### src/rtl/data_store_buffer.sv
// Store buffer between the core and slow data memory: stores retire in one cycle, loads forward
// from the newest matching entry, and a load miss drains every pending store before reading.
module data_store_buffer #(
  parameter int DEPTH = 4,
  parameter int WIDTH = 32
) (
  input  logic             clk,
  input  logic             rst,
  input  logic             MemWrite,
  input  logic             MemRead,
  input  logic [WIDTH-1:0] ALUOut,
  input  logic [WIDTH-1:0] WriteData,
  output logic [WIDTH-1:0] ReadData,
  output logic             Stall,
  output logic             mem_req,
  output logic             mem_we,
  output logic [WIDTH-1:0] mem_addr,
  output logic [WIDTH-1:0] mem_wdata,
  input  logic [WIDTH-1:0] mem_rdata,
  input  logic             mem_ack
);
  localparam int PW = $clog2(DEPTH);
  localparam int CW = $clog2(DEPTH + 1);
  localparam int AW = WIDTH - 2;

  typedef enum logic [1:0] {IDLE, LOAD_DRAIN, LOAD_REQ, LOAD_DONE} state_t;

  state_t           state, state_nxt;
  logic [AW-1:0]    fifo_addr [DEPTH];
  logic [WIDTH-1:0] fifo_data [DEPTH];
  logic [PW-1:0]    head, tail, idx;
  logic [CW-1:0]    count;
  logic [WIDTH-1:0] rdata_q;
  logic [AW-1:0]    load_addr;
  logic             is_load, full, empty, drain, push, pop, hit;
  logic [WIDTH-1:0] hit_data;
  logic             unused_lsb;

  assign unused_lsb = ^ALUOut[1:0];
  assign is_load    = MemRead & ~MemWrite;
  assign full       = (count == CW'(DEPTH));
  assign empty      = (count == '0);
  assign drain      = ((state == IDLE) || (state == LOAD_DRAIN)) && !empty;
  assign push       = MemWrite && !full;
  assign pop        = drain && mem_ack;

  // Walk from oldest to newest so the last match (closest to tail) wins.
  always_comb begin
    hit      = 1'b0;
    hit_data = '0;
    idx      = '0;
    for (int i = 0; i < DEPTH; i++) begin
      idx = head + PW'(i);
      if ((CW'(i) < count) && (fifo_addr[idx] == ALUOut[WIDTH-1:2])) begin
        hit      = 1'b1;
        hit_data = fifo_data[idx];
      end
    end
  end

  always_comb begin
    state_nxt = state;
    Stall     = 1'b0;
    mem_req   = 1'b0;
    mem_we    = 1'b0;
    mem_addr  = '0;
    mem_wdata = '0;
    ReadData  = '0;
    if (drain) begin
      mem_req   = 1'b1;
      mem_we    = 1'b1;
      mem_addr  = {fifo_addr[head], 2'b00};
      mem_wdata = fifo_data[head];
    end
    case (state)
      IDLE: begin
        if (MemWrite && full) begin
          Stall = 1'b1;
        end else if (is_load && !hit) begin
          Stall     = 1'b1;
          state_nxt = LOAD_DRAIN;
        end
      end
      LOAD_DRAIN: begin
        Stall = 1'b1;
        if (empty || ((count == CW'(1)) && pop)) state_nxt = LOAD_REQ;
      end
      LOAD_REQ: begin
        Stall    = 1'b1;
        mem_req  = 1'b1;
        mem_addr = {load_addr, 2'b00};
        if (mem_ack) state_nxt = LOAD_DONE;
      end
      LOAD_DONE: state_nxt = IDLE;
      default:   state_nxt = IDLE;
    endcase
    if (MemRead) ReadData = ((state == IDLE) && is_load && hit) ? hit_data : rdata_q;
  end

  always_ff @(posedge clk or posedge rst) begin
    if (rst) begin
      state     <= IDLE;
      head      <= '0;
      tail      <= '0;
      count     <= '0;
      rdata_q   <= '0;
      load_addr <= '0;
    end else begin
      state <= state_nxt;
      if (push) tail <= tail + 1'b1;
      if (pop)  head <= head + 1'b1;
      case ({push, pop})
        2'b10:   count <= count + 1'b1;
        2'b01:   count <= count - 1'b1;
        default: ;
      endcase
      if ((state == LOAD_REQ) && mem_ack) rdata_q <= mem_rdata;
      if ((state == IDLE) && is_load && !hit) load_addr <= ALUOut[WIDTH-1:2];
    end
  end

  // Storage needs no reset: entries beyond count are never observed.
  always_ff @(posedge clk) begin
    if (push) begin
      fifo_addr[tail] <= ALUOut[WIDTH-1:2];
      fifo_data[tail] <= WriteData;
    end
  end
endmodule
### config.mk
export PLATFORM = asap7
export DESIGN_NAME = data_store_buffer
export DESIGN_NICKNAME = d
export VERILOG_FILES = /design/src/rtl/data_store_buffer.sv
export SDC_FILE = /design/constraint.sdc
export NUM_CORES = 1
export LEC_CHECK = 0
export BUFFER_PORTS_ARGS = -buffer_cell BUFx2_ASAP7_75t_R
export CAP_MARGIN = 20
export CORE_UTILIZATION = 30
export CORNER = TC
export CTS_CLUSTER_SIZE = 12
export DETAILED_ROUTE_END_ITERATION = 12
export SETUP_SLACK_MARGIN = 20.0
export SLEW_MARGIN = 20
export SYNTH_ARGS = -nofsm -noshare
export SYNTH_HDL_FRONTEND = slang
export SYNTH_SLANG_ARGS = --single-unit
### constraint.sdc
# times in ps, capacitances in fF
create_clock -name clk -period 590 [get_ports clk]
set_input_delay 88.5 -clock clk [delete_from_list [all_inputs] [get_ports clk]]
set_output_delay 88.5 -clock clk [all_outputs]
set_load 3 [all_outputs]
==> impl_metrics.ini, run 1 <==
[drt]
via_count = 33118
drcViolationCount = 0
top_layer = M6
firstDrtPassIters = 4
ant_nets = 0
first_iter_violations = 674
drt-total-wl_um = 12500
wl_m3_um = 6070
dr_wl_m4_um = 1350
routedLengthm2_um = 4610
post_drt_wl_per_cell_um = 2.99
vias_per_cell = 7.93

[power_and_ir_drop]
clkPwrFrac = 0.087
swShare = 0.426
p_seq_frac = 0.204
p_sw_uw = 3140
p_int_uw = 4230
ir_drop_mv = 5.27
p_comb_frac = 0.709
p_leak_uw = 0.397
powerDensity_mw_per_mm2 = 16200
power.total_uw = 7370

[worst_setup_path]
reg2reg_depth = 14
worst_setup_path_start_kind = flip-flop
worstPathRequired_ps = 501
rr_startpoint = head[0]$_DFFE_PP0P_
crit_family = simple AND/OR/NAND/NOR gates
end_kind = primary output
slowest_stage = DFFASRHQNx1
cp.arrival_ps = 680
r2r_slack_ps = -0.1
crit_buf_inv = 5
crit_fanout = 37
max_stage_delay_ps = 69
timing_worst_setup_path_type = reg2out
cp_cell_sequence = BUFx10 -> BUFx12f -> NAND2x1 -> OA211x2 -> AOI211x1 -> OR4x1 -> OR2x2 -> OR5x1 -> BUFx6f -> BUFx6f -> OR4x1 -> OA21x2 -> AOI221x1 -> AO22x2 -> BUFx2
reg2reg_to = load_addr[8]$_DFFE_PP0P_

[yosys]
synth-async-reset-ratio = 0.223
syn-instance-count = 3287
yosysUniqueCellTypes = 49
ys_warn_count = 1
synth_ff_type = DFFHQNx1
ys_seq_area_frac = 0.259
syn-cell-area_um2 = 383
avgSynthCellArea_um2 = 0.116
synth_seq_cells = 319

[timing]
fin_ws_ps = -179
max_freq_mhz = 1300
worst_pin_slew_ps = 227
hold_viol = 0
drv_slew = 0
finalClockSkew_ps = 14.5
max-slew-margin-rel = 0.291
rsz0062_at_grt = yes
finalCritPeriodShare = 1.30
fin_crit_ps = 769
tns_ps = -5696
setup_viol = 34

[cts]
worst_setup_hold_path_clk_slew_ps = 14
cts_tree = built
cts_inserted_buffers = 30
cts_buffer_depth = 3
cts_max_level = 1
clk_latency_ps = 112
cts.sinks = 319
clockRootBuffer = BUFx8

[worst_hold_path]
min_to = fifo_data[3][16]$_DFFE_PP_
hold_path_depth = 2
min_path_type = in2reg
worstHoldStart = WriteData[16]

[place]
io_buffers = 195
gp_congestion = 0.684
place_inst = 4061
dp_hpwl_um = 9440

[floorplanning]
pin_count = 200
dieArea_mm2 = 0.00142
rows = 132
die_w_um = 37.7
coreArea_mm2 = 0.00127
initial_core_util = 0.301
die_h_um = 37.7

[final_layout]
syn_to_final_growth_pct = 18.8
diodes = 0
nFillCells = 6243
stdcell_count = 4175
layout-drive-gt1-share = 0.448
fin_nets = 3927
utilization = 0.358

[run_status]
status = complete, but fails checks
violations = setup timing

[grt]
grt_pass1_wl_um = 17600
grt_max_degree = 138
grt_pass1_vias = 28378
grt.overflow.total = 0
grt_usage = 0.100

[flow_run]
cap_violations = 0
==> worst max path at each step <==
stage                   startpoint      endpoint  slack [ps]  cells past startpoint
2_1_floorplan  head[0]$_DFFE_PP0P_   ReadData[9]          -8                     14
3_3_place_gp   head[0]$_DFFE_PP0P_   ReadData[3]         -57                     14
3_5_place_dp   head[0]$_DFFE_PP0P_   ReadData[3]         -57                     14
4_1_cts        head[0]$_DFFE_PP0P_  ReadData[15]        -164                     15
5_1_grt        head[0]$_DFFE_PP0P_  ReadData[15]        -185                     15
6_report       head[0]$_DFFE_PP0P_  ReadData[11]        -179                     15
==> repair_timing <==
item | 4_1_cts | 5_1_grt
gates cloned | 3 | 4
endpoints found under the hold margin | 42 | 7
resized for setup | 80 | 68
hold buffers | 37 | 6
setup endpoints to repair | 73 | 92
pin swaps | 5 | 18
setup buffers | 8 | 4
==> worst reg2reg max path, stage by stage (launching register included) <==
cell and delay [ps]:
DFFASRHQNx1 69, BUFx10 37, BUFx12f 37, AND2x2 55
AO21x1 27, BUFx3 23, BUFx3 18, OAI22x1 20
OR5x1 37, NOR2x1 28, AO33x2 52, OR4x1 46
BUFx6f 30, NAND2x1 62, OA21x2 25
==> cell type report <==
class	instances	area [um^2]	area share
inverters	188	8.46	0.0186
repair buffers	715	68.1	0.150
clock buffers	48	10.6	0.0234
tie cells	73	3.19	0.00702
flip-flops and latches	319	99.2	0.218
clock inverters	2	0.598	0.00131
well taps	331	9.65	0.0212
multi-input cells	2499	255	0.561
==> Yosys cell counts, types with 63 or more instances <==
library cell / count / area share
NAND2x1: 328 / 0.075
AO22x1: 68 / 0.023
XNOR2x2: 63 / 0.026
NOR2x1: 270 / 0.062
INVx1: 187 / 0.021
AND2x2: 350 / 0.080
DFFASRHQNx1: 71 / 0.070
AO21x1: 482 / 0.11
OA21x2: 314 / 0.084
OA211x2: 67 / 0.020
DFFHQNx1: 248 / 0.19
OR4x1: 79 / 0.021
BUFx2: 236 / 0.045
==> logic make-up (layout without fill, tap and decap cells) <==
family	after synthesis	count (layout)	synth area share
xor+xnor	76	76	0.0318
buf+inv	467	953	0.0806
flops	319	319	0.259
simple gates	1260	1260	0.301
other cells	2	73	0.000228
compound gates	1163	1163	0.327
==> cell usage in the layout, fill, tap and decap left out, types with 78 or more instances in the layout <==
master      n
NOR2x1    265
OR4x1      78
AND2x2    342
NAND2x1   309
BUFx6f     80
OA21x2    314
INVx1     185
BUFx2     244
DFFHQNx1  248
AO21x1    467
BUFx3     378
==> power by group through the flow <==
stage	sequential, uW	clock (uW)	combinational [uW]
floorplan	1470	0	3870
global placement	1510	0	5000
detailed placement	1510	0	5030
CTS	1490	649	5110
global route	1520	671	5410
finish	1500	643	5220
==> layer usage <==
metal  vias up  GRT usage
M7           -          0
M6           0    0.00181
M5          16     0.0193
M4         273     0.0298
M3        2017      0.208
M2       18416      0.228
M1       12396          -
==> through the flow <==
stage	hold WS (ps)	setup WS [ps]	instance area (um^2)
floorplan	58.1	-8.46	387
global placement	59.9	-56.7	432
detailed placement	61.1	-56.9	432
CTS	0.0339	-164	450
global route	0.617	-185	455
finish	6.36	-179	455
==> sequential cells by signal, indices dropped and copies added (netlist names) <==
name / cells
load_addr: 30
fifo_addr: 120
head: 2
count: 3
fifo_data: 128
rdata_q: 32
tail: 2
state: 2
Power figures use the tool's default switching activity.
==> run 2: changes to the inputs <==
GPL_TIMING_DRIVEN = 0   (was unset)
==> impl_metrics.ini, run 2 (same netlist as run 1, synthesis figures left out) <==
[place]
io_buffers = 176
gp_congestion = 0.782
dp_hpwl_um = 12300

[grt]
grt_pass1_wl_um = 21500
grt_pass1_vias = 29839
grt_usage = 0.129
grt_max_degree = 31
grt.overflow.total = 0

[timing]
whs_ps = 5.36
finalClockSkew_ps = 12.1
max_freq_mhz = 1270
tns_ps = -7468
finalCritPeriodShare = 1.34
setup_viol = 81
hold_viol = 0
max-slew-margin-rel = 0.558
rsz0062_at_grt = yes
fin_crit_ps = 789
worst_pin_slew_ps = 141
drv_slew = 0
fin_ws_ps = -199

[drt]
via_count = 35620
firstDrtPassIters = 6
vias_per_cell = 8.86
drcViolationCount = 0
ant_nets = 0
drt-total-wl_um = 16200
first_iter_violations = 785
post_drt_wl_per_cell_um = 4.02

[worst_setup_path]
cp.arrival_ps = 700
crit_family = simple AND/OR/NAND/NOR gates
crit_fanout = 10
slowest_stage = DFFASRHQNx1
worstPathRequired_ps = 501
end_kind = primary output
worst_setup_path_start_kind = flip-flop
timing_worst_setup_path_type = reg2out
critPathMostFrequentCell = BUFx6f
max_stage_delay_ps = 59
crit_buf_inv = 6
cp_cell_sequence = BUFx6f -> BUFx8 -> BUFx12f -> AND2x2 -> AO21x1 -> AO22x1 -> OR5x1 -> OR3x1 -> OR5x1 -> BUFx6f -> BUFx4f -> OR4x1 -> OA21x2 -> AOI221x1 -> AO22x2 -> BUFx6f

[final_layout]
utilization = 0.349
largest_reg_flops = 128
layout_commonest_cell = AO21x1
fin_nets = 3779
layout_common_cells = AO21x1, AND2x2, BUFx2, NAND2x1, OA21x2
regMostFlops = fifo_data
syn_to_final_growth_pct = 16.0
largestRegisters = fifo_data x128, fifo_addr x120, rdata_q x32
diodes = 0
layout-drive-gt1-share = 0.424

[floorplanning]
pin_count = 200
rows = 132
coreArea_mm2 = 0.00127
dieArea_mm2 = 0.00142
initial_core_util = 0.301
die_w_um = 37.7
die_h_um = 37.7

[run_status]
status = complete, but fails checks
violations = setup timing

[cts]
worst_setup_hold_path_clk_slew_ps = 13
cts_inserted_buffers = 30
clk_latency_ps = 112
clockRootBuffer = BUFx8
cts_max_level = 1
cts_buffer_depth = 3
cts.sinks = 319
cts_tree = built

[worst_hold_path]
min_path_type = in2reg

[power_and_ir_drop]
p_leak_uw = 0.382
power.total_uw = 7510
ir_drop_mv = 5.15
powerDensity_mw_per_mm2 = 16900

[flow_run]
cap_violations = 0
-- run 2: cell count changes in the layout (fill, tap and decap cells not counted), moves of 5 or more --
cell,delta
AO21x1,-8
AO21x2,+8
BUFx10,-5
BUFx12f,+31
BUFx2,+88
BUFx3,-274
BUFx4f,+15
BUFx6f,-8
NAND2x1,+14
NAND2x2,-14
-- run 2: repair_timing --
item | 4_1_cts | 5_1_grt
cloned | 8 | 2
endpoints found under the hold margin | 72 | 5
endpoints found under the setup margin | 123 | 116
resized for setup | 281 | 97
setup buffers | 35 | 19
pin swaps | 41 | 36
hold buffers | 41 | 5
-- run 2: metrics by stage --
step	setup WS, ps	cell area [um^2]	cells
3_3_place_gp	-185	409	3865
3_5_place_dp	-176	410	3867
6_report	-199	444	4022
5_1_grt	-204	444	4022
2_1_floorplan	-8.46	387	3358
4_1_cts	-190	439	3996
-- run 2: where the power goes --
group	total, uW	switching (uW)	internal (uW)
Clock	648	274	374
Sequential	1500	285	1220
Combinational	5360	2860	2500
-- run 2: worst paths after layout --
kind                                              end                  startpoint  slack, ps  cells after the start
max                                      ReadData[25]         head[0]$_DFFE_PP0P_       -199                     16
min                         fifo_data[0][4]$_DFFE_PP_                WriteData[4]          5                      2
max reg2reg                 load_addr[14]$_DFFE_PP0P_         head[0]$_DFFE_PP0P_          5                     15
min reg2reg                fifo_addr[1][13]$_DFFE_PP_  fifo_addr[1][13]$_DFFE_PP_         61                      1
max in group asynchronous   load_addr[20]$_DFFE_PP0P_                         rst        463                      5
min in group asynchronous     rdata_q[27]$_DFFE_PP0P_                         rst         10                      3
-- run 2: cell type report --
type                    count  area (um^2)
tie cells                  73         3.19
multi-input cells        2499          255
clock inverters             1        0.554
repair buffers            288         25.8
inverters                 188         8.31
plain buffers             279         32.2
fillers                  6320          828
well taps                 331         9.65
clock buffers              44         10.6
flip-flops and latches    319         99.2
-- run 2: metal layers --
| layer | part of all wire | track usage | vias up | wire [um] |
|---|---|---|---|---|
| M5 | 0.049 | 0.0370 | 60 | 790 |
| M1 | - | - | 12091 | - |
| M2 | 0.32 | 0.269 | 19456 | 5140 |
| M6 | 0.0067 | 0.00415 | 2 | 108 |
| M3 | 0.47 | 0.265 | 3370 | 7670 |
| M7 | 0.00012 | 0.000233 | - | 2 |
| M4 | 0.15 | 0.0573 | 641 | 2460 |
==> run 3: changes to the inputs <==
CAP_MARGIN = 10   (was 20)
CELL_PAD_IN_SITES_DETAIL_PLACEMENT = 0   (was unset)
CELL_PAD_IN_SITES_GLOBAL_PLACEMENT = 1   (was unset)
PLACE_DENSITY_LB_ADDON = 0.1   (was unset)
==> impl_metrics.ini, run 3 (same netlist as run 1, synthesis figures left out) <==
[final_layout]
largest_reg_flops = 128
multi_input_area_um2 = 256
nFillCells = 6725
ff_latch_area_um2 = 99.2
layout_common_cells = AO21x1, AND2x2, BUFx2, NAND2x1, OA21x2
regMostFlops = fifo_data
largestRegisters = fifo_data x128, fifo_addr x120, rdata_q x32
layout_commonest_cell = AO21x1
diodes = 0
layout-drive-gt1-share = 0.434
syn_to_final_growth_pct = 17.3
fin_nets = 3802

[drt]
firstDrtPassIters = 4
ant_nets = 0
drt-total-wl_um = 18700
via_count = 35966
post_drt_wl_per_cell_um = 4.63
drcViolationCount = 0
first_iter_violations = 686
vias_per_cell = 8.89

[floorplanning]
die_h_um = 37.7
coreArea_mm2 = 0.00127
pin_count = 200
dieArea_mm2 = 0.00142
rows = 132
die_w_um = 37.7
initial_core_util = 0.301

[worst_hold_path]
min_path_type = in2reg

[timing]
finalCritPeriodShare = 1.36
fin_crit_ps = 801
max_freq_mhz = 1250
setup_viol = 90
rsz0062_at_grt = yes
drv_slew = 0
worst_pin_slew_ps = 119
tns_ps = -8273
hold_viol = 0
fin_ws_ps = -211
max-slew-margin-rel = 0.628
finalClockSkew_ps = 14.9

[run_status]
status = complete, but fails checks
violations = setup timing

[cts]
cts_max_level = 1
cts_inserted_buffers = 30
clk_latency_ps = 114
cts_tree = built
clockRootBuffer = BUFx8
cts.sinks = 319
cts_buffer_depth = 3
worst_setup_hold_path_clk_slew_ps = 14

[grt]
grt_pass1_wl_um = 24300
grt.overflow.total = 0
grt_pass1_vias = 30123
grt_max_degree = 28
grt_usage = 0.151

[worst_setup_path]
r2r_slack_ps = -15
worstPathRequired_ps = 501
crit_fanout = 10
reg2reg_to = load_addr[12]$_DFFE_PP0P_
end_kind = primary output
critPathLaunch = head[0]$_DFFE_PP0P_
slowest_stage = DFFASRHQNx1
cp-endpoint = ReadData[1]
max_stage_delay_ps = 59
worst_setup_path_start_kind = flip-flop
cp_cell_sequence = BUFx6f -> BUFx16f -> BUFx12f -> BUFx12f -> AND2x2 -> AOI21x1 -> AOI211x1 -> OR4x1 -> OR2x2 -> OR4x2 -> OR3x1 -> BUFx6f -> BUFx3 -> OR3x1 -> OA211x2 -> AO22x2 -> BUFx2
reg2reg_depth = 15
cp.arrival_ps = 713
timing_worst_setup_path_type = reg2out
rr_startpoint = head[0]$_DFFE_PP0P_

[flow_run]
cap_violations = 0

[place]
dp_hpwl_um = 14100
io_buffers = 176
gp_congestion = 0.720
post-place-ws_ps = -238

[power_and_ir_drop]
p_leak_uw = 0.390
powerDensity_mw_per_mm2 = 17200
ir_drop_mv = 3.82
==> run 3: metal layers <==
metal / up-vias / global-route usage / wire length [um]
M1: 12137 / - / -
M4: 419 / 0.0369 / 1500
M3: 2372 / 0.324 / 9410
M6: 4 / 0 / 4
M5: 12 / 0.0475 / 909
M2: 21022 / 0.324 / 6910
M7: - / 0 / 2
==> run 3: repair_timing <==
item                                    4_1_cts  5_1_grt
gates resized for setup                     362       98
endpoints found under the setup margin      126      121
hold buffers                                 60        0
setup buffers                                30       28
gates cloned                                 11        4
endpoints found under the hold margin       112        0
pin swaps                                    47       35
==> run 3: how the worst min path moves through the flow <==
| stage | start | endpoint | slack, ps | cells past startpoint |
|---|---|---|---|---|
| 2_1_floorplan | fifo_addr[1][13]$_DFFE_PP_ | fifo_addr[1][13]$_DFFE_PP_ | 58 | 1 |
| 3_3_place_gp | fifo_addr[1][13]$_DFFE_PP_ | fifo_addr[1][13]$_DFFE_PP_ | 61 | 1 |
| 3_5_place_dp | fifo_addr[1][13]$_DFFE_PP_ | fifo_addr[1][13]$_DFFE_PP_ | 61 | 1 |
| 4_1_cts | ALUOut[10] | load_addr[8]$_DFFE_PP0P_ | 0.3 | 2 |
| 5_1_grt | WriteData[24] | fifo_data[3][24]$_DFFE_PP_ | 0.2 | 2 |
| 6_report | WriteData[24] | fifo_data[3][24]$_DFFE_PP_ | 10 | 2 |
==> run 3: cell type report <==
class / instances / area share
multi-input cells: 2499 / 0.570
flip-flops and latches: 319 / 0.221
clock buffers: 44 / 0.0235
inverters: 188 / 0.0186
clock inverters: 1 / 0.00123
well taps: 331 / 0.0215
plain buffers: 279 / 0.0762
repair buffers: 311 / 0.0614
tie cells: 73 / 0.00711
==> run 3: power breakdown <==
group          switching [uW]  internal, uW  total, uW
registers                 284          1220       1500
clock network             280           374        654
logic                    3010          2550       5560
total                    3570          4140       7710
==> run 3: critical path: cells and delay by family, from the launching register on <==
family                 cells  cell delay, ps
buffers and inverters      7             175
AO/OA/AOI/OAI              4             120
flip-flops                 1              59
AND/OR/NAND/NOR            6             219
==> run 3: stage by stage <==
stage | cells | hold slack, ps | power [uW] | instance area [um^2] | utilization
floorplan | 3358 | 58.1 | 5340 | 387 | -
global placement | 3865 | 61.2 | 6540 | 409 | 0.322
detailed placement | 3867 | 60.9 | 6530 | 410 | 0.322
CTS | 4013 | 0.270 | 7520 | 442 | 0.348
global route | 4045 | 0.239 | 7890 | 449 | 0.353
finish | 4045 | 9.76 | 7710 | 449 | 0.353
